This design was run with a modified .lib file in place of the original IHP SG13G2 PDK's. Gate delays, capacitances and power were changed (see the excerpt below), so these are not the results of the original IHP SG13G2. The PDK's .lef, .gds and wire RC files are unchanged.

## config.mk

```make
export PLATFORM = ihp-sg13g2
export DESIGN_NAME = mem_word_display
export DESIGN_NICKNAME = d
export VERILOG_FILES = /design/src/rtl/mwd_pkg.sv /design/src/rtl/mem_word_display_btn_sync_edge.sv /design/src/rtl/mem_word_display.sv
export SDC_FILE = /design/constraint.sdc
export NUM_CORES = 1
export LEC_CHECK = 0
export ABC_AREA = 0
export BUFFER_PORTS_ARGS = -buffer_cell sg13g2_buf_1
export CAP_MARGIN = 10
export CORE_MARGIN = 17
export CORE_UTILIZATION = 50
export DETAILED_ROUTE_END_ITERATION = 12
export HOLD_SLACK_MARGIN = 0.05
export LIB_FILES = /design/modified/sg13g2_stdcell_typ_1p20V_25C.lib
export PLACE_DENSITY = 0.87
export SLEW_MARGIN = 0
export SYNTH_ARGS = -nofsm -noshare
export SYNTH_HDL_FRONTEND = slang
export SYNTH_SLANG_ARGS = --single-unit
```

## constraint.sdc

```tcl
create_clock -name clk -period 3.95 [get_ports clk]
set_clock_uncertainty 0.2 [all_clocks]
set_input_delay 1.185 -clock clk [delete_from_list [all_inputs] [get_ports clk]]
set_output_delay 1.185 -clock clk [all_outputs]
set_load 0.1 [all_outputs]
```

## src/rtl/mwd_pkg.sv

```systemverilog
// Shared definitions for the post-execution memory word display.
// Holds the controller state encoding, the 7-segment glyph table,
// the blank pattern and the byte stride between consecutive words.
package mwd_pkg;

  typedef enum logic [1:0] {
    MWD_CPU   = 2'd0,
    MWD_FETCH = 2'd1,
    MWD_WAIT  = 2'd2,
    MWD_SHOW  = 2'd3
  } mwd_state_e;

  // Segments are {g,f,e,d,c,b,a}, active-low (0 = lit).
  localparam logic [6:0] HEX_SEG [16] = '{
    7'h40, // 0
    7'h79, // 1
    7'h24, // 2
    7'h30, // 3
    7'h19, // 4
    7'h12, // 5
    7'h02, // 6
    7'h78, // 7
    7'h00, // 8
    7'h10, // 9
    7'h08, // A
    7'h03, // b
    7'h46, // C
    7'h21, // d
    7'h06, // E
    7'h0E  // F
  };

  localparam logic [6:0] SEG_BLANK = 7'h7F;

  // Byte distance between consecutive displayed words.
  localparam int WORD_STRIDE = 4;

endpackage

```

## src/rtl/mem_word_display_btn_sync_edge.sv

```systemverilog
// Button conditioner: STAGES-flop synchroniser for an asynchronous level,
// followed by a registered rising-edge detector. pulse_o is high for
// exactly one clk cycle, STAGES+1 cycles after the input rises.
module btn_sync_edge #(
  parameter int STAGES = 2
) (
  input  logic clk,
  input  logic reset,
  input  logic btn_i,
  output logic pulse_o
);

  logic [STAGES-1:0] sync_q;
  logic [STAGES-1:0] sync_d;
  logic              last_q;
  logic              last_d;
  logic              pulse_q;
  logic              pulse_d;

  // Shift the raw level through the synchroniser and detect a 0->1 step.
  always_comb begin
    sync_d  = {sync_q[STAGES-2:0], btn_i};
    last_d  = sync_q[STAGES-1];
    pulse_d = sync_q[STAGES-1] & ~last_q;
  end

  // Synchroniser, history and pulse registers.
  always_ff @(posedge clk or posedge reset) begin
    if (reset) begin
      sync_q  <= '0;
      last_q  <= 1'b0;
      pulse_q <= 1'b0;
    end else begin
      sync_q  <= sync_d;
      last_q  <= last_d;
      pulse_q <= pulse_d;
    end
  end

  assign pulse_o = pulse_q;

endmodule

```

## src/rtl/mem_word_display.sv

```systemverilog
// Post-execution memory inspector. After a "finish" pulse it takes over
// the data-memory read port, fetches one word of a BASE_ADDR-based window
// and shows its low nibbles on a multiplexed 7-segment display. next_i
// steps forward through the window with wrap-around.
// Optional build macro MWD_PREV_EN adds the prev_i port and backward stepping.
//
// Memory port protocol: while mem_owner_o is high this block owns the
// address port; mem_rd_o is high in FETCH and WAIT, mem_addr_o is constant
// from FETCH through SHOW, and mem_rdata_i is sampled READ_LAT cycles after
// the FETCH cycle (in FETCH itself when READ_LAT is 0). There is no
// backpressure: the memory must honour the fixed latency.
module mem_word_display
  import mwd_pkg::*;
#(
  parameter int                DIGITS     = 4,
  parameter int                ADDR_W     = 32,
  parameter int                DATA_W     = 32,
  parameter logic [ADDR_W-1:0] BASE_ADDR  = ADDR_W'(32'h0000_0004),
  parameter int                WORD_COUNT = 16,
  parameter int                READ_LAT   = 1,
  parameter int                SCAN_DIV   = 100000,
  localparam int               IDX_W      = (WORD_COUNT > 1) ? $clog2(WORD_COUNT) : 1
) (
  input  logic              clk,
  input  logic              reset,
  input  logic              finish_i,
  input  logic              next_i,
`ifdef MWD_PREV_EN
  input  logic              prev_i,
`endif
  output logic              mem_owner_o,
  output logic              mem_rd_o,
  output logic [ADDR_W-1:0] mem_addr_o,
  input  logic [DATA_W-1:0] mem_rdata_i,
  output logic [IDX_W-1:0]  index_o,
  output logic [DIGITS-1:0] sel_o,
  output logic [6:0]        seg_o,
  output mwd_state_e        dbg_state_o
);

  localparam int LAT_W = 2;
  localparam int PRE_W = $clog2(SCAN_DIV);
  localparam int DIG_W = (DIGITS > 1) ? $clog2(DIGITS) : 1;

  // ------------------------------------------------------------------
  // Input conditioning
  // ------------------------------------------------------------------
  logic finish_p;
  logic next_p;
  logic prev_p;

  btn_sync_edge #(.STAGES(2)) u_finish_sync (
    .clk     (clk),
    .reset   (reset),
    .btn_i   (finish_i),
    .pulse_o (finish_p)
  );

  btn_sync_edge #(.STAGES(2)) u_next_sync (
    .clk     (clk),
    .reset   (reset),
    .btn_i   (next_i),
    .pulse_o (next_p)
  );

`ifdef MWD_PREV_EN
  btn_sync_edge #(.STAGES(2)) u_prev_sync (
    .clk     (clk),
    .reset   (reset),
    .btn_i   (prev_i),
    .pulse_o (prev_p)
  );
`else
  assign prev_p = 1'b0;
`endif

  // ------------------------------------------------------------------
  // Controller state
  // ------------------------------------------------------------------
  mwd_state_e        state_q, state_d;
  logic [IDX_W-1:0]  index_q, index_d;
  logic [DATA_W-1:0] word_q,  word_d;
  logic [LAT_W-1:0]  lat_q,   lat_d;
  logic              owner_q, owner_d;
  logic              rd_q,    rd_d;
  logic [ADDR_W-1:0] addr_q,  addr_d;

  // Next-state logic: fetch sequencing and window stepping.
  always_comb begin
    state_d = state_q;
    index_d = index_q;
    word_d  = word_q;
    lat_d   = lat_q;
    case (state_q)
      MWD_CPU: begin
        if (finish_p) begin
          state_d = MWD_FETCH;
          index_d = '0;
        end
      end
      MWD_FETCH: begin
        if (READ_LAT == 0) begin
          word_d  = mem_rdata_i;
          state_d = MWD_SHOW;
        end else begin
          lat_d   = LAT_W'(READ_LAT - 1);
          state_d = MWD_WAIT;
        end
      end
      MWD_WAIT: begin
        if (lat_q == '0) begin
          word_d  = mem_rdata_i;
          state_d = MWD_SHOW;
        end else begin
          lat_d = lat_q - LAT_W'(1);
        end
      end
      MWD_SHOW: begin
        // Simultaneous next and prev cancel each other out.
        if (next_p && !prev_p) begin
          state_d = MWD_FETCH;
          if (index_q == IDX_W'(WORD_COUNT - 1)) index_d = '0;
          else                                   index_d = index_q + IDX_W'(1);
        end else if (prev_p && !next_p) begin
          state_d = MWD_FETCH;
          if (index_q == '0) index_d = IDX_W'(WORD_COUNT - 1);
          else               index_d = index_q - IDX_W'(1);
        end
      end
      default: state_d = MWD_CPU;
    endcase
  end

  // Memory-port outputs, registered from the next state so they line up
  // with the state they describe.
  always_comb begin
    owner_d = (state_d != MWD_CPU);
    rd_d    = (state_d == MWD_FETCH) || (state_d == MWD_WAIT);
    addr_d  = addr_q;
    if (state_d == MWD_FETCH) begin
      addr_d = BASE_ADDR + (ADDR_W'(index_d) * ADDR_W'(WORD_STRIDE));
    end
  end

  // Controller and memory-port registers.
  always_ff @(posedge clk or posedge reset) begin
    if (reset) begin
      state_q <= MWD_CPU;
      index_q <= '0;
      word_q  <= '0;
      lat_q   <= '0;
      owner_q <= 1'b0;
      rd_q    <= 1'b0;
      addr_q  <= '0;
    end else begin
      state_q <= state_d;
      index_q <= index_d;
      word_q  <= word_d;
      lat_q   <= lat_d;
      owner_q <= owner_d;
      rd_q    <= rd_d;
      addr_q  <= addr_d;
    end
  end

  // ------------------------------------------------------------------
  // Display scanner
  // ------------------------------------------------------------------
  logic [PRE_W-1:0]  presc_q, presc_d;
  logic [DIG_W-1:0]  digit_q, digit_d;
  logic [DIGITS-1:0] sel_q,   sel_d;
  logic [6:0]        seg_q,   seg_d;
  logic [3:0]        nibble;

  // Prescaler and digit pointer; they run in every state so the first
  // lit digit appears without a scan gap.
  always_comb begin
    presc_d = presc_q + PRE_W'(1);
    digit_d = digit_q;
    if (presc_q == PRE_W'(SCAN_DIV - 1)) begin
      presc_d = '0;
      if (digit_q == DIG_W'(DIGITS - 1)) digit_d = '0;
      else                               digit_d = digit_q + DIG_W'(1);
    end
  end

  // Digit enable and glyph for the slot being entered.
  always_comb begin
    nibble = word_d[{digit_d, 2'b00} +: 4];
    sel_d  = '1;
    seg_d  = SEG_BLANK;
    if (state_d != MWD_CPU) begin
      sel_d[digit_d] = 1'b0;
      seg_d          = HEX_SEG[nibble];
    end
  end

  // Scanner registers.
  always_ff @(posedge clk or posedge reset) begin
    if (reset) begin
      presc_q <= '0;
      digit_q <= '0;
      sel_q   <= '1;
      seg_q   <= SEG_BLANK;
    end else begin
      presc_q <= presc_d;
      digit_q <= digit_d;
      sel_q   <= sel_d;
      seg_q   <= seg_d;
    end
  end

  assign mem_owner_o = owner_q;
  assign mem_rd_o    = rd_q;
  assign mem_addr_o  = addr_q;
  assign index_o     = index_q;
  assign sel_o       = sel_q;
  assign seg_o       = seg_q;
  assign dbg_state_o = state_q;

endmodule

```

## ihp-sg13g2_excerpts/config.mk

```make
# From ihp-sg13g2/config.mk (excerpt)
# The design's config.mk overrides what is set with ?=.
export DONT_USE_CELLS += \
sg13g2_lgcp_1 \
sg13g2_sighold \
sg13g2_slgcp_1 \
sg13g2_dfrbp_2
export IO_PLACER_V ?= Metal2
export IO_PLACER_H ?= Metal3
export MIN_ROUTING_LAYER    ?= Metal2
export MAX_ROUTING_LAYER    ?= Metal5
```

## ihp-sg13g2_excerpts/tech.lef

```lef
# From ihp-sg13g2/lef/sg13g2_tech.lef (excerpt)
LAYER Metal2
  TYPE ROUTING ;
  DIRECTION VERTICAL ;
  PITCH 0.48 ;
  WIDTH 0.20 ;
END Metal2
LAYER Metal3
  TYPE ROUTING ;
  DIRECTION HORIZONTAL ;
  PITCH 0.42 ;
  WIDTH 0.20 ;
END Metal3
LAYER Metal4
  TYPE ROUTING ;
  DIRECTION VERTICAL ;
  PITCH 0.48 ;
  WIDTH 0.20 ;
END Metal4
LAYER Metal5
  TYPE ROUTING ;
  DIRECTION HORIZONTAL ;
  PITCH 0.42 ;
  WIDTH 0.20 ;
END Metal5
# From ihp-sg13g2/lef/sg13g2_stdcell.lef (excerpt)
SITE CoreSite
  CLASS CORE ;
  SIZE 0.48 BY 3.78 ;
END CoreSite
```

## ihp-sg13g2_excerpts/setRC.tcl

```tcl
# From ihp-sg13g2/setRC.tcl (excerpt)
# Resistance in kohm and capacitance in pF, per um of wire. Final timing uses extracted values instead.
set_layer_rc -layer Metal2 -resistance 2.53519E-03 -capacitance 1.69121E-04
set_layer_rc -layer Metal3 -resistance 1.54329E-03 -capacitance 1.82832E-04
set_layer_rc -layer Metal4 -resistance 6.31424E-04 -capacitance 1.66454E-04
set_layer_rc -layer Metal5 -resistance 6.84051E-04 -capacitance 8.57431E-05
set_wire_rc -signal -resistance 2.07259E-03 -capacitance 1.73072E-04
set_wire_rc -clock -resistance 2.48603E-03 -capacitance 1.44812E-04
```

## ihp-sg13g2_excerpts/modified/cells.lib

```liberty
/* modified .lib: these are not the original PDK's values */
/* Excerpt of the modified library that the flow read. Cells: for some kinds of gate, the type with
   the most total area after synthesis of run 1. Some cells of the worst setup path after synthesis
   of run 1 are included. Some of that path's arcs have their delay table, with only the index
   points near the path's slews and loads. The other tables are samples, cut to their first index
   points. Everything else is left out. */
/* /design/modified/sg13g2_stdcell_typ_1p20V_25C.lib (modified) */
library (sg13g2_stdcell_typ_1p20V_25C) {
  delay_model : table_lookup;
  capacitive_load_unit (1,pf);
  leakage_power_unit : "1pW";
  time_unit : "1ns";
  voltage_unit : "1V";
  nom_voltage : 1.2;
  power_lut_template (POWER_7x7ds1) {
    variable_1 : input_transition_time;
    variable_2 : total_output_net_capacitance;
  }
  lu_table_template (TIMING_DELAY_7x7ds1) {
    variable_1 : input_net_transition;
    variable_2 : total_output_net_capacitance;
  }
  power_lut_template (passive_POWER_7x1ds1) {
    variable_1 : input_transition_time;
  }
  cell (sg13g2_a21oi_1) {
    area : 9.072;
    cell_leakage_power : 175.15;
    pin (Y) {
      direction : "output";
      function : "!((A1*A2)+B1)";
      timing () {
        related_pin : "A2";
        timing_sense : negative_unate;
        timing_type : combinational;
        cell_fall (TIMING_DELAY_7x7ds1) {
          index_1 ("0.0966, 0.174, 0.3294");
          index_2 ("0.001, 0.0234");
          values ( \
            "0.103711, 0.251084", \
            "0.130782, 0.29733", \
            "0.168434, 0.373598" \
          );
        }
      }
    }
    pin (A1) {
      direction : "input";
      capacitance : 0.00241114;
      rise_capacitance : 0.00238874;
      fall_capacitance : 0.00243354;
    }
    pin (A2) {
      direction : "input";
      capacitance : 0.00243959;
      rise_capacitance : 0.00247666;
      fall_capacitance : 0.00240253;
    }
    pin (B1) {
      direction : "input";
      capacitance : 0.00230263;
      rise_capacitance : 0.00235904;
      fall_capacitance : 0.00224623;
    }
  }
  cell (sg13g2_and4_1) {
    area : 14.5152;
    cell_leakage_power : 372.177;
    pin (X) {
      direction : "output";
      function : "(A*B*C*D)";
      timing () {
        related_pin : "A";
        timing_sense : positive_unate;
        timing_type : combinational;
        cell_rise (TIMING_DELAY_7x7ds1) {
          index_1 ("0.0186, 0.0966");
          index_2 ("0.001, 0.0234, 0.039");
          values ( \
            "0.129713, 0.224181, 0.276129", \
            "0.164, 0.259251, 0.311106" \
          );
        }
      }
    }
    pin (A) {
      direction : "input";
      capacitance : 0.00194321;
      rise_capacitance : 0.00193225;
      fall_capacitance : 0.00195417;
    }
    pin (B) {
      direction : "input";
      capacitance : 0.00204655;
      rise_capacitance : 0.00207481;
      fall_capacitance : 0.00201827;
    }
    pin (C) {
      direction : "input";
      capacitance : 0.00204278;
      rise_capacitance : 0.00207868;
      fall_capacitance : 0.00200688;
    }
    pin (D) {
      direction : "input";
      capacitance : 0.0020493;
      rise_capacitance : 0.00209294;
      fall_capacitance : 0.00200565;
    }
  }
  cell (sg13g2_buf_1) {
    area : 7.2576;
    cell_leakage_power : 156.65;
    pin (X) {
      direction : "output";
      function : "A";
    }
    pin (A) {
      direction : "input";
      capacitance : 0.00144857;
      rise_capacitance : 0.00146735;
      fall_capacitance : 0.00142979;
    }
  }
  cell (sg13g2_buf_8) {
    area : 23.5872;
    pin (X) {
      direction : "output";
      function : "A";
      timing () {
        related_pin : "A";
        timing_sense : positive_unate;
        timing_type : combinational;
        cell_rise (TIMING_DELAY_7x7ds1) {
          index_1 ("0.174, 0.3294, 0.6408, 1.263");
          index_2 ("0.001, 0.1872");
          values ( \
            "0.172683, 0.283614", \
            "0.224612, 0.342059", \
            "0.296211, 0.427609", \
            "0.393483, 0.55062" \
          );
        }
      }
    }
    pin (A) {
      direction : "input";
      capacitance : 0.0054821;
      rise_capacitance : 0.00557366;
      fall_capacitance : 0.00539054;
    }
  }
  cell (sg13g2_dfrbpq_1) {
    area : 48.9888;
    cell_leakage_power : 1174.19;
    pin (Q) {
      direction : "output";
      function : "IQ";
      timing () {
        related_pin : "CLK";
        timing_sense : non_unate;
        timing_type : rising_edge;
        cell_rise (TIMING_DELAY_7x7ds1) {
          index_1 ("0.0186, 0.0966, 0.174");
          index_2 ("0.0648, 0.108");
          values ( \
            "0.62634, 0.848688", \
            "0.696842, 0.919337", \
            "0.74432, 0.966746" \
          );
        }
      }
    }
    pin (CLK) {
      direction : "input";
      capacitance : 0.00202187;
      rise_capacitance : 0.00216763;
      fall_capacitance : 0.00185181;
      internal_power () {
        rise_power (passive_POWER_7x1ds1) {
          index_1 ("0.0186, 0.0966, 0.174");
          values ( \
            "0.0100526, 0.00970106, 0.00972508" \
          );
        }
      }
    }
    pin (D) {
      direction : "input";
      capacitance : 0.00103632;
      rise_capacitance : 0.00102896;
      fall_capacitance : 0.0010437;
    }
    pin (RESET_B) {
      direction : "input";
      capacitance : 0.00371326;
      rise_capacitance : 0.00372051;
      fall_capacitance : 0.00370722;
    }
    ff (IQ,IQN) {
      clear : "RESET_B'";
      clocked_on : "CLK";
      next_state : "D";
    }
  }
  cell (sg13g2_inv_1) {
    area : 5.4432;
    cell_leakage_power : 96.3949;
    pin (Y) {
      direction : "output";
      function : "!(A)";
      timing () {
        related_pin : "A";
        timing_sense : negative_unate;
        timing_type : combinational;
        cell_rise (TIMING_DELAY_7x7ds1) {
          index_1 ("0.0186, 0.0966, 0.174");
          index_2 ("0.001, 0.0234");
          values ( \
            "0.0224155, 0.0925376", \
            "0.0434184, 0.138843", \
            "0.0539106, 0.175523" \
          );
        }
      }
    }
    pin (A) {
      direction : "input";
      capacitance : 0.00215059;
      rise_capacitance : 0.0021894;
      fall_capacitance : 0.00211178;
    }
  }
  cell (sg13g2_mux2_1) {
    area : 18.144;
    cell_leakage_power : 391.679;
    pin (X) {
      direction : "output";
      function : "(!S*A0)+(S*A1)";
      timing () {
        related_pin : "A1";
        timing_sense : positive_unate;
        timing_type : combinational;
        cell_fall (TIMING_DELAY_7x7ds1) {
          index_1 ("0.0186, 0.0966");
          index_2 ("0.001, 0.0234");
          values ( \
            "0.114452, 0.202686", \
            "0.151837, 0.241236" \
          );
        }
      }
    }
    pin (A0) {
      direction : "input";
      capacitance : 0.00177955;
      rise_capacitance : 0.00180673;
      fall_capacitance : 0.00175237;
    }
    pin (A1) {
      direction : "input";
      capacitance : 0.00184615;
      rise_capacitance : 0.00187322;
      fall_capacitance : 0.00181908;
    }
    pin (S) {
      direction : "input";
      capacitance : 0.0032322;
      rise_capacitance : 0.00326182;
      fall_capacitance : 0.00320258;
    }
  }
  cell (sg13g2_nand2_2) {
    area : 10.8864;
    pin (Y) {
      direction : "output";
      function : "!(A*B)";
      timing () {
        related_pin : "B";
        timing_sense : negative_unate;
        timing_type : combinational;
        cell_fall (TIMING_DELAY_7x7ds1) {
          index_1 ("0.0186, 0.0966");
          index_2 ("0.001, 0.0468");
          values ( \
            "0.0486327, 0.193118", \
            "0.0831655, 0.246722" \
          );
        }
      }
    }
    pin (A) {
      direction : "input";
      capacitance : 0.00536796;
      rise_capacitance : 0.00545685;
      fall_capacitance : 0.00527907;
    }
    pin (B) {
      direction : "input";
      capacitance : 0.0054846;
      rise_capacitance : 0.00571422;
      fall_capacitance : 0.00525499;
    }
  }
  cell (sg13g2_nand3_1) {
    area : 9.072;
    cell_leakage_power : 139.496;
    pin (Y) {
      direction : "output";
      function : "!(A*B*C)";
      internal_power () {
        related_pin : "C";
        rise_power (POWER_7x7ds1) {
          index_1 ("0.0186, 0.0966, 0.174");
          index_2 ("0.001, 0.0234, 0.039");
          values ( \
            "0.00190926, 0.00191894, 0.00188678", \
            "0.00173691, 0.00183232, 0.00182762", \
            "0.00178553, 0.00178653, 0.00181234" \
          );
        }
      }
    }
    pin (A) {
      direction : "input";
      capacitance : 0.00276458;
      rise_capacitance : 0.00279911;
      fall_capacitance : 0.00273005;
    }
    pin (B) {
      direction : "input";
      capacitance : 0.00288911;
      rise_capacitance : 0.00299031;
      fall_capacitance : 0.00278791;
    }
    pin (C) {
      direction : "input";
      capacitance : 0.00286;
      rise_capacitance : 0.00297624;
      fall_capacitance : 0.00274377;
    }
  }
  cell (sg13g2_nor2_1) {
    area : 7.2576;
    cell_leakage_power : 144.287;
    pin (Y) {
      direction : "output";
      function : "!(A+B)";
    }
    pin (A) {
      direction : "input";
      capacitance : 0.00212848;
      rise_capacitance : 0.00210853;
      fall_capacitance : 0.00214843;
    }
    pin (B) {
      direction : "input";
      capacitance : 0.00204334;
      rise_capacitance : 0.00209494;
      fall_capacitance : 0.00199174;
    }
  }
  cell (sg13g2_nor4_2) {
    area : 21.7728;
    pin (Y) {
      direction : "output";
      function : "!(A+B+C+D)";
      timing () {
        related_pin : "A";
        timing_sense : negative_unate;
        timing_type : combinational;
        cell_rise (TIMING_DELAY_7x7ds1) {
          index_1 ("0.0186, 0.0966");
          index_2 ("0.001, 0.0468");
          values ( \
            "0.176814, 0.613921", \
            "0.217289, 0.655271" \
          );
        }
      }
    }
    pin (A) {
      direction : "input";
      capacitance : 0.00403122;
      rise_capacitance : 0.00398464;
      fall_capacitance : 0.00407778;
    }
    pin (B) {
      direction : "input";
      capacitance : 0.00400201;
      rise_capacitance : 0.00398987;
      fall_capacitance : 0.00401415;
    }
    pin (C) {
      direction : "input";
      capacitance : 0.00397044;
      rise_capacitance : 0.0039901;
      fall_capacitance : 0.00395078;
    }
    pin (D) {
      direction : "input";
      capacitance : 0.00387378;
      rise_capacitance : 0.00400308;
      fall_capacitance : 0.00374448;
    }
  }
  cell (sg13g2_o21ai_1) {
    area : 9.072;
    cell_leakage_power : 219.087;
    pin (Y) {
      direction : "output";
      function : "!((A1+A2)*B1)";
      timing () {
        related_pin : "A2";
        timing_sense : negative_unate;
        timing_type : combinational;
        cell_rise (TIMING_DELAY_7x7ds1) {
          index_1 ("0.0186, 0.0966, 0.174");
          index_2 ("0.001, 0.0234, 0.039");
          values ( \
            "0.116968, 0.432728, 0.647472", \
            "0.175795, 0.503984, 0.719432", \
            "0.217084, 0.57359, 0.789914" \
          );
        }
      }
      internal_power () {
        related_pin : "B1";
        rise_power (POWER_7x7ds1) {
          index_1 ("0.0186, 0.0966, 0.174");
          index_2 ("0.001, 0.0234, 0.039");
          values ( \
            "0.00198506, 0.00258703, 0.00257809", \
            "0.00180529, 0.00231037, 0.00235605", \
            "0.00197909, 0.00214082, 0.00230064" \
          );
        }
      }
    }
    pin (A1) {
      direction : "input";
      capacitance : 0.0023938;
      rise_capacitance : 0.00245957;
      fall_capacitance : 0.00232803;
    }
    pin (A2) {
      direction : "input";
      capacitance : 0.00237183;
      rise_capacitance : 0.00250455;
      fall_capacitance : 0.0022391;
    }
    pin (B1) {
      direction : "input";
      capacitance : 0.00227884;
      rise_capacitance : 0.00234273;
      fall_capacitance : 0.00221494;
    }
  }
  cell (sg13g2_or2_1) {
    area : 9.072;
    cell_leakage_power : 159.704;
    pin (X) {
      direction : "output";
      function : "(A+B)";
      timing () {
        related_pin : "A";
        timing_sense : positive_unate;
        timing_type : combinational;
        cell_rise (TIMING_DELAY_7x7ds1) {
          index_1 ("0.0186, 0.0966");
          index_2 ("0.001, 0.0234");
          values ( \
            "0.0631307, 0.137022", \
            "0.104754, 0.179231" \
          );
        }
      }
    }
    pin (A) {
      direction : "input";
      capacitance : 0.00170344;
      rise_capacitance : 0.00169692;
      fall_capacitance : 0.00170995;
    }
    pin (B) {
      direction : "input";
      capacitance : 0.00158501;
      rise_capacitance : 0.00162078;
      fall_capacitance : 0.00154924;
    }
  }
  cell (sg13g2_tielo) {
    area : 7.2576;
    cell_leakage_power : 143.463;
    pin (L_LO) {
      direction : "output";
      function : "0";
    }
  }
  cell (sg13g2_xnor2_1) {
    area : 14.5152;
    cell_leakage_power : 239.563;
    pin (Y) {
      direction : "output";
      function : "!(A^B)";
      timing () {
        related_pin : "A";
        timing_sense : non_unate;
        timing_type : combinational;
        cell_rise (TIMING_DELAY_7x7ds1) {
          index_1 ("0.0186, 0.0966");
          index_2 ("0.001, 0.0234");
          values ( \
            "0.0777864, 0.266573", \
            "0.117171, 0.312574" \
          );
        }
      }
    }
    pin (A) {
      direction : "input";
      capacitance : 0.0047223;
      rise_capacitance : 0.00475018;
      fall_capacitance : 0.00469442;
    }
    pin (B) {
      direction : "input";
      capacitance : 0.00427418;
      rise_capacitance : 0.00429207;
      fall_capacitance : 0.00425629;
    }
  }
}
```

The following results are with the modified .lib, not the original.
== Word level (Yosys, flattened, before mapping) ==
Memory sizes are Yosys's and may differ from the RTL's.
Cells that the tools add are included.

* Div/mod/pow operators: 0
* Reduce and logical (&&, ||, !) cells: 7
* $add $sub $neg: 5
* $lt $le $gt $ge: 3
* Bitwise operators: 6
* Equal/unequal tests: 9
* Shift operators: 1
* $mul: 0
* Muxes and demuxes: 21

{| class="wikitable"
|+ Operators by type and width
! cell !! count
|-
| two-way mux 32 bit || 2
|-
| variable part select 32 x 5 -> 4 bit || 1
|-
| two-way mux 7 bit || 3
|-
| adder 17 x 1 -> 17 bit (second input constant) || 1
|-
| equality test 17 bit (second input constant) || 1
|-
| two-way mux 17 bit || 1
|-
| two-way mux 4 bit || 4
|-
| two-way mux 2 bit || 6
|-
| equality test 2 bit (second input constant) || 4
|-
| one-hot mux 2 bit (4 select lines) || 1
|-
| one-hot mux 4 bit (2 select lines) || 1
|-
| adder 3 x 6 -> 7 bit (first input constant) || 1
|-
| >= comparator 5 bit (second input constant) || 1
|-
| NOT 4 -> 5 bit || 1
|-
| adder 4 x 1 -> 4 bit (second input constant) || 1
|-
| equality test 2 x 1 -> 1 bit (second input constant) || 2
|-
| equality test 4 bit (second input constant) || 1
|-
| logical NOT 2 bit || 2
|-
| NOT 4 bit || 1
|-
| one-hot mux 2 bit (2 select lines) || 1
|-
| nonzero test 2 bit || 2
|-
| < comparator 2 x 3 -> 1 bit (second input constant) || 1
|-
| adder 2 x 1 -> 2 bit (second input constant) || 1
|-
| bitwise AND 1 bit || 2
|-
| other kinds (9) || 10
|}

* Register bits: 112
* Latch bits: 0
* Input port bits: 36
* Memories: 1
* Bits in read-only memories: 112
* Memory bits (writable): 0

{| class="wikitable"
|+ Memories
! name !! words !! bits a word !! read ports !! clocked after Yosys merged registers in !! write ports !! RTL line !! RTL
|-
| (name not given) || 16 || 7 || 1 || 0 || 0 || mem_word_display.sv:194 || <nowiki>seg_d = HEX_SEG[nibble];</nowiki>
|}

== Longest topological paths before layout ==
Gate-level depths: netlist of run 1.

* Word-level depth: 9
* Gate-level depth with buffers: 11
* Gate-level depth less buffers: 8

== Modules after synthesis ==
From an unflattened synthesis of run 1, not the netlist that was laid out.

* Cell total of the unflattened synthesis: 368
* Area total of the unflattened synthesis: 6479.2 µm²

{| class="wikitable"
|+ Modules (own cells, without submodules)
! module !! instances !! cells each !! area each (µm²) !! sequential area each (µm²)
|-
| mem_word_display || 1 || 356 || 6051.0 || 2988.3
|-
| btn_sync_edge || 2 || 6 || 214.1 || 196.0
|}

== Worst setup path before layout of run 1 ==
No wires, ideal clock.

* Path type: register -> register
* Start point: reg state_q[1] (netlist: dbg_state_o[1])
* End point: reg seg_q[2] (netlist: seg_o[2])
* Path slack: 713 ps
* Stages on the path, launching flop included: 11
* Data arrival time: 2791 ps
* Cells stage by stage: dfrbpq_1 -> buf_8 -> nand2b_2 -> o21ai_1 -> a21oi_1 -> mux2_1 -> nor4_2 -> buf_8 -> nand2_2 -> o21ai_1 -> a21oi_1

* Word-level cells in the longest chain between the ends: 8
* Elaborated cells on any way between the ends: 16
* Classes of those cells: 3 x eq/ne; 1 x shift; 8 x mux; 1 x bitwise; 2 x reduce/logical; 1 x memory

{| class="wikitable"
|+ RTL lines
! item !! RTL line !! RTL
|-
| from (decl) || mem_word_display.sv:80 || <nowiki>mwd_state_e state_q, state_d;</nowiki>
|-
| from (signal assigned) || mem_word_display.sv:156 || <nowiki>state_q <= state_d;</nowiki>
|-
| equality test 2 bit || mem_word_display.sv:94 || <nowiki>case (state_q)</nowiki>
|-
| two-way mux 32 bit || mem_word_display.sv:94 ||
|-
| variable part select 32 x 5 -> 4 bit || mem_word_display.sv:189 || <nowiki>nibble = word_d[{digit_d, 2'b00} +: 4];</nowiki>
|-
| NOT 4 -> 5 bit (not written as such) || mem_word_display.sv:194 ||
|-
| memory (16 x 7 bit) || n/a ||
|-
| two-way mux 7 bit (not written as such) (2 in a row) || mem_word_display.sv:194 ||
|-
| two-way mux 7 bit (*) || mem_word_display.sv:192 || <nowiki>if (state_d != MWD_CPU) begin</nowiki>
|-
| to (signal assigned) || mem_word_display.sv:209 || <nowiki>seg_q <= seg_d;</nowiki>
|-
| to (decl) || mem_word_display.sv:172 || <nowiki>logic [6:0] seg_q, seg_d;</nowiki>
|}

Mark *: on every way between the ends. The rest lies on a longest branch, timed or not. The select of a mux whose other input is x is not followed.
A chain may end at the register's enable or synchronous reset.

== Final worst setup path of run 1 ==
* Start point: reg state_q[1] (netlist: dbg_state_o[1])
* End point: reg seg_q[3] (netlist: seg_o[3])

The elaborated chain is that of the path after synthesis.

== Cells and area after synthesis of run 1, for the excerpt's cell types ==
{| class="wikitable"
|+ Instances and area
! cell !! count !! total area (µm²)
|-
| dfrbpq_1 || 69 || 3380.2
|-
| nand3_1 || 35 || 317.5
|-
| o21ai_1 || 32 || 290.3
|-
| mux2_1 || 14 || 254.0
|-
| buf_1 || 32 || 232.2
|-
| inv_1 || 36 || 196.0
|-
| xnor2_1 || 13 || 188.7
|-
| buf_8 || 7 || 165.1
|-
| a21oi_1 || 18 || 163.3
|-
| nor2_1 || 19 || 137.9
|-
| and4_1 || 6 || 87.1
|-
| nor4_2 || 3 || 65.3
|-
| or2_1 || 3 || 27.2
|-
| nand2_2 || 2 || 21.8
|-
| tielo || 1 || 7.3
|-
| other types (16) || 92 || 948.9
|-
| all cells || 382 || 6482.8
|}

== Worst setup path after synthesis of run 1, arc by arc ==
No wires, ideal clock.

* Path type: register -> register
* Clock arrival at the launching flip-flop: 0.0000 ns

{| class="wikitable"
|+ Arcs
! cell !! timing arc !! transitions !! input transition (ns) !! fanout !! load (pF) !! cell delay (ns) !! output arrival (ns)
|-
| dfrbpq_1 || CLK->Q || rise->rise || 0.0000 || 2 || 0.1056 || 0.8194 || 0.8194
|-
| buf_8 || A->X || rise->rise || 0.8045 || 5 || 0.0130 || 0.3307 || 1.1500
|-
| nand2b_2 || B->Y || rise->fall || 0.0762 || 10 || 0.0224 || 0.1413 || 1.2914
|-
| o21ai_1 || A2->Y || fall->rise || 0.1239 || 3 || 0.0079 || 0.2949 || 1.5863
|-
| a21oi_1 || A2->Y || rise->fall || 0.2526 || 1 || 0.0018 || 0.1566 || 1.7429
|-
| mux2_1 || A1->X || fall->fall || 0.0866 || 1 || 0.0041 || 0.1593 || 1.9022
|-
| nor4_2 || A->Y || fall->rise || 0.0468 || 4 || 0.0137 || 0.3130 || 2.2152
|-
| buf_8 || A->X || rise->rise || 0.2812 || 10 || 0.0277 || 0.2251 || 2.4403
|-
| nand2_2 || B->Y || rise->fall || 0.0572 || 2 || 0.0044 || 0.0773 || 2.5176
|-
| o21ai_1 || A2->Y || fall->rise || 0.0448 || 1 || 0.0025 || 0.1578 || 2.6754
|-
| a21oi_1 || A2->Y || rise->fall || 0.1308 || 1 || 0.0010 || 0.1160 || 2.7914
|}

* Data arrival time: 2.7914 ns
* Required time: 3.5039 ns
* Path slack: 0.7125 ns

The following results are with the modified .lib, not the original.
==> flow_summary.ini, run 1 <==
[clock_network]
cts.htree.levels = 4
cts_made_buffers = 17
insertion_delay_ns = 0.43
numClockSinks = 69
root_buffer = buf_4
post_cts_resized = 0
cts-hold-fix-buffers = 0
cts_tree = done
path_clk_slew_ns = 0.05
postCtsSetupBuffers = 0
clk_path_buf_depth = 2

[detailed_routing]
num_vias = 2635
drt_iter0_drc = 156
drtPass1Iterations = 4
wl_metal4_um = 248
wl_metal3_mm = 3.83
drc = 0
antenna_left = 0
viasPerCell = 5.69
wl_per_cell_um = 21.8
routedLengthmetal2_mm = 5.99
wl_mm = 10.1

[global_route]
grt_pass1_vias = 2667
grt_first_pass_wirelength_mm = 16.4
grt_max_degree = 17
gr-usage-all-layers_pct = 6.57
grt.overflow.total = 0
antenna_found_initial = 0

[sta]
setup_tns_ns = 0
hold_violations = 0
max_freq_mhz = 286
min_period_over_period_pct = 88.5
setup_viol_count_final = 0
drv_fanout = 1
period_needed_ns = 3.49
rsz0062_at_grt = false
max-slew-margin-rel_pct = 75.0
worst_pin_slew_ns = 0.627
slew_violations = 0

[die]
rows = 29
coreArea_um2 = 12400
nWellTaps = 0
dieArea_um2 = 21900
start_util_pct = 52.2
die_h_um = 148
io_pins = 87
fp.dieW_um = 148

[placed_design]
gp_congestion = 0.530
placedInstanceArea_um2 = 6740
hpwlAfterDp_mm = 7.98
io_buffers = 43

[finish]
finalInstanceArea_um2 = 7190
area_delta_synth_final_pct = 11.0
drive_gt1_share_pct = 5.18
fill_cells = 662
multi_input_area_um2 = 2460
seq_area_um2 = 3380
nNetsFinal = 490
antenna_cells = 0

[logic_synthesis]
ys_warn_count = 1
synth-seq-cells = 69
synth_top_area_share_pct = 52.1
synth.area.top_cells = dfrbpq_1 52%, nand3_1 4.9%, o21ai_1 4.5%
synth_common_cells = 69 x dfrbpq_1, 38 x nand2_1, 36 x inv_1, 35 x nand3_1
yosysTopAreaCell = dfrbpq_1
yosysSeqAreaShare_pct = 52.1
synthFlopType = dfrbpq_1
synth_most_common_cell = dfrbpq_1
syn-instance-count = 382
syn-cell-area_um2 = 6480
synth_area_per_cell_um2 = 17.0
synth_cell_types = 31

[power_and_ir_drop]
p_leak_nw = 847
power_density_nw_per_um2 = 291
power_frac_clock_pct = 22.5
p_int_mw = 1.46
power.share.combinational_pct = 28.0
peakVddDrop_mv = 3.37
power_frac_seq_pct = 49.5
switching_share_pct = 30.3
p_sw_mw = 0.634

[status]
outcome = finished with violations
violations = fanout limit

[critical_path]
arrival_ns = 3.41
startpoint_type = flop
worst-setup-path-type = reg2reg
cp-end-kind = flop
cp_max_fo = 8
cp.required_ns = 3.87

[job]
drv_cap = 0

[hold_path]
min-delay-path-class = reg2reg
[path summary, 6_finish.rpt]
kind | from | end | slack, ns | cells after the start
worst min-delay path | u_next_sync.sync_q[0]$_DFF_PP0_ | u_next_sync.sync_q[1]$_DFF_PP0_ | 0.17 | 0
worst min register to register | u_next_sync.sync_q[0]$_DFF_PP0_ | u_next_sync.sync_q[1]$_DFF_PP0_ | 0.17 | 0
max in group asynchronous | reset | mem_owner_o$_DFF_PP0_ | 1.66 | 5
min in group asynchronous | reset | word_q[0]$_DFF_PP0_ | 0.99 | 2
worst max-delay path | dbg_state_o[1]$_DFF_PP0_ | seg_o[3]$_DFF_PP1_ | 0.46 | 10
worst max register to register | dbg_state_o[1]$_DFF_PP0_ | seg_o[3]$_DFF_PP1_ | 0.46 | 10
[through the flow]
stage	power, mW	util, %	setup slack [ns]	cells	hold slack, ns
detailed placement	1.63	54.3	0.528	435	0.148
global placement	1.62	54.3	0.633	435	0.149
floorplan	1.56	-	0.713	408	0.146
global route	2.18	57.9	0.0978	463	0.177
CTS	2.11	57.9	0.458	463	0.172
finish	2.10	57.9	0.456	463	0.171
[state kept, by name (all words and copies together) (netlist names)]
register and count:
mem_rd_o 1, u_next_sync.sync_q 2, dbg_state_o 2, sel_o 4, u_finish_sync.sync_q 2, index_o 4
u_next_sync.pulse_o 1, presc_q 17, u_next_sync.last_q 1, word_q 16, digit_q 2, u_finish_sync.last_q 1
seg_o 7, u_finish_sync.pulse_o 1, mem_addr_o 5, lat_q 2, mem_owner_o 1
[cell type report]
cell class	instances	area share (%)
clock buffer	17	5.45
sequential	69	47.0
inverter	36	2.72
clock inverter	11	0.832
timing repair buffer	70	7.09
multi-input combinational	233	34.2
tie	27	2.72
[cells by family after synthesis]
logic type	Yosys count	synth area share, %
AO/OA/AOI/OAI	57	8.48
XOR/XNOR	18	4.03
buffers and inverters	79	9.80
flip-flops	69	52.1
multiplexers	17	5.68
other	1	0.112
AND/OR/NAND/NOR	141	19.8
[routing by layer]
metal	up-vias	global-route usage (%)	share of wire, %
Metal1	1436	-	-
Metal5	-	0	0
Metal4	0	0	2.5
Metal3	67	9.03	38
Metal2	1132	18.4	60
[cell usage in the layout (no fill, tap or decap), types with 6 or more instances in the layout]
master / instances
nor2_1: 19
o21ai_1: 32
dfrbpq_1: 69
buf_1: 69
mux2_1: 14
tielo: 27
and4_1: 6
nand3_1: 35
nand2_1: 38
nand2b_1: 6
inv_1: 47
xnor2_1: 13
nor2b_1: 6
and2_1: 7
a21oi_1: 18
buf_8: 16
nand4_1: 6
[worst max-delay path, cell delays in order, from the launching register on]
cell and delay (ns):
dfrbpq_1 0.46, nor2b_1 0.47, buf_1 0.31, nand2_2 0.23
mux4_1 0.21, nand3_1 0.11, nand4_1 0.40, buf_1 0.29
nand2_1 0.13, nand2b_1 0.13, a221oi_1 0.24
[power by group through the flow]
stage	Combinational (mW)	Sequential, mW	Clock, mW
final	0.586	1.04	0.472
after global routing	0.625	1.05	0.513
after CTS	0.586	1.04	0.483
after detailed placement	0.584	1.05	0
after global placement	0.571	1.04	0
after floorplan	0.373	1.19	0
Note: power is estimated with default switching activity, not from simulation.
==> inputs of run 2 (changes only) <==
--- a/config.mk
+++ b/config.mk
@@ -17,4 +17,5 @@
 export SLEW_MARGIN = 0
 export SYNTH_ARGS = -nofsm -noshare
 export SYNTH_HDL_FRONTEND = slang
+export SYNTH_HIERARCHICAL = 1
 export SYNTH_SLANG_ARGS = --single-unit
The following results are with the modified .lib, not the original.
==> run 2 against run 1 <==
Net effect: the flow still finishes with violations (fanout limit); wire length increased by 7.2%; highest routed layer unchanged; power increased by 0.29%; core utilization about the same; clock power about the same; critical endpoint is now seg_o[0]$_DFF_PP1_.
==> flow_summary.ini, run 2 <==
[sta]
setup_tns_ns = 0
setup_viol_count_final = 0
worst_pin_slew_ns = 0.642
drv_fanout = 1
slew_violations = 0
min_period_over_period_pct = 91.7
period_needed_ns = 3.62
rsz0062_at_grt = false
hold_violations = 0
max_freq_mhz = 276
max-slew-margin-rel_pct = 74.4

[job]
drv_cap = 0

[detailed_routing]
antenna_left = 0
drtPass1Iterations = 4
viasPerCell = 5.96
drt_iter0_drc = 221
num_vias = 2729
wl_mm = 10.8
wl_per_cell_um = 23.6
drc = 0

[finish]
largest-register = presc_q
multi_input_area_um2 = 2430
seq_area_um2 = 3380
antenna_cells = 0
finalInstanceArea_um2 = 7200
nNetsFinal = 485
area_delta_synth_final_pct = 11.1
largest_register_ffs = 17
final_common_cell = buf_1
fill_cells = 651
drive_gt1_share_pct = 7.64
layout_common_cells = 73 x buf_1, 69 x dfrbpq_1, 45 x inv_1, 34 x nand2_1, 34 x a21oi_1

[placed_design]
placedInstanceArea_um2 = 6700
hpwlAfterDp_mm = 8.31
io_buffers = 43
gp_congestion = 0.490

[power_and_ir_drop]
p_int_mw = 1.47
p_sw_mw = 0.633
power_frac_seq_pct = 49.2
power.share.combinational_pct = 28.2
p_leak_nw = 857
peakVddDrop_mv = 3.54
power_frac_clock_pct = 22.6
switching_share_pct = 30.1
power_density_nw_per_um2 = 292

[logic_synthesis]
yosysTopAreaCell = dfrbpq_1
synth_most_common_cell = dfrbpq_1
syn-cell-area_um2 = 6480
synth_cell_types = 35
synth_comb_area_leader = simple AND/OR/NAND/NOR gates
synth_compound_area_share_pct = 9.27
synth.area.top_cells = dfrbpq_1 52%, a21oi_1 4.8%, nand2_1 3.8%
synth-simple-area-share_pct = 17.9
synth_top_area_share_pct = 52.2
synth_xor_area_share_pct = 4.48
yosysSeqAreaShare_pct = 52.2
synth-seq-cells = 69
synth_area_per_cell_um2 = 17.6
ys_warn_count = 5
synthFlopType = dfrbpq_1
synth_common_cells = 69 x dfrbpq_1, 34 x a21oi_1, 34 x inv_1, 34 x nand2_1, 31 x buf_1
syn-instance-count = 368
synthMuxAreaShare_pct = 5.77

[clock_network]
cts_made_buffers = 17
cts.htree.levels = 4
insertion_delay_ns = 0.43
root_buffer = buf_4
cts_tree = done
clk_path_buf_depth = 2
path_clk_slew_ns = 0.05
numClockSinks = 69

[critical_path]
cp_max_fo = 8
arrival_ns = 3.59
startpoint_type = flop
worst-setup-path-type = reg2reg
cp.required_ns = 3.91
cp-end-kind = flop

[global_route]
grt_first_pass_wirelength_mm = 17.0
grt_pass1_vias = 2674
grt.overflow.total = 0
gr-usage-all-layers_pct = 6.88
antenna_found_initial = 0
grt_max_degree = 17

[die]
rows = 29
start_util_pct = 52.2
io_pins = 87
nWellTaps = 0
die_h_um = 148
dieArea_um2 = 21900
coreArea_um2 = 12400
fp.dieW_um = 148

[status]
violations = fanout limit
outcome = finished with violations

[hold_path]
min-delay-path-class = reg2reg
## run 2: changes by cell type after synthesis, moves of 3 or more
cell     change
nor3_1       +3
nor2_1       -7
mux2_2       +5
nand2_1      -4
o21ai_1     -12
nand3_1     -17
and4_1       -3
nor2b_2      +3
and3_1       +4
buf_2        -3
a21oi_1     +16
## run 2: final cells by class
class	count	share of cell area (%)
tie	27	2.72
sequential	69	47.0
multi-input combinational	224	33.7
clock inverter	11	0.832
inverter	34	2.57
timing repair buffer	76	7.74
clock buffer	17	5.45
## run 2: repair_timing
| action | CTS | global route |
|---|---|---|
| hold endpoints to repair | 0 | 0 |
| setup buffers | 0 | 6 |
| hold buffers | 0 | 0 |
| gates resized for setup | 0 | 1 |
| endpoints found under the setup margin | 0 | 5 |
## run 2: worst paths after layout
kind | start | to | slack [ns] | cells after the start
max | presc_q[0]$_DFF_PP0_ | seg_o[0]$_DFF_PP1_ | 0.33 | 11
min | u_next_sync/sync_q[0]$_DFF_PP0_ | u_next_sync/sync_q[1]$_DFF_PP0_ | 0.18 | 0
max reg2reg | presc_q[0]$_DFF_PP0_ | seg_o[0]$_DFF_PP1_ | 0.33 | 11
min reg2reg | u_next_sync/sync_q[0]$_DFF_PP0_ | u_next_sync/sync_q[1]$_DFF_PP0_ | 0.18 | 0
max in group asynchronous | reset | seg_o[4]$_DFF_PP1_ | 1.64 | 5
min in group asynchronous | reset | u_finish_sync/last_q$_DFF_PP0_ | 0.96 | 2
## run 2: power by group through the flow
stage / clock network, mW / registers (mW) / logic (mW)
2_1_floorplan: 0 / 1.18 / 0.360
3_5_place_dp: 0 / 1.04 / 0.577
3_3_place_gp: 0 / 1.04 / 0.558
5_1_grt: 0.515 / 1.04 / 0.632
6_report: 0.475 / 1.03 / 0.593
4_1_cts: 0.484 / 1.03 / 0.580
## run 2: cells by family after synthesis
family,count (synthesis)
and+or+nand+nor,123
buffers and inverters,74
DFF,69
AOI/OAI and AO/OA,62
xor gates and xnor gates,20
muxes,19
other,1
## run 2: through the flow
| step | power, mW | std cells | utilization, % | hold WS [ns] | setup slack [ns] |
|---|---|---|---|---|---|
| floorplan | 1.54 | 394 | - | 0.146 | 0.470 |
| global placement | 1.60 | 424 | 53.9 | 0.150 | 0.527 |
| detailed placement | 1.62 | 424 | 53.9 | 0.153 | 0.302 |
| CTS | 2.10 | 452 | 57.6 | 0.177 | 0.259 |
| global route | 2.19 | 458 | 57.9 | 0.180 | 0.0247 |
| finish | 2.10 | 458 | 57.9 | 0.176 | 0.326 |
## run 2: metal layers
metal   global-route usage [%]  routed length [µm]  up-vias
Metal5                       0                   0        -
Metal4                   0.443                 522        0
Metal3                    9.58                4240       90
Metal2                    18.6                6040     1226
Metal1                       -                   -     1413
## run 2: worst max-delay path: stages (launching register included)
cell      delay [ns]
dfrbpq_1        0.43
and4_1          0.29
nand2_1         0.19
nor3_1          0.24
buf_1           0.24
buf_1           0.29
mux2_1          0.25
nor4_2          0.42
buf_1           0.28
inv_1           0.08
nor4_1          0.29
nor4_1          0.15
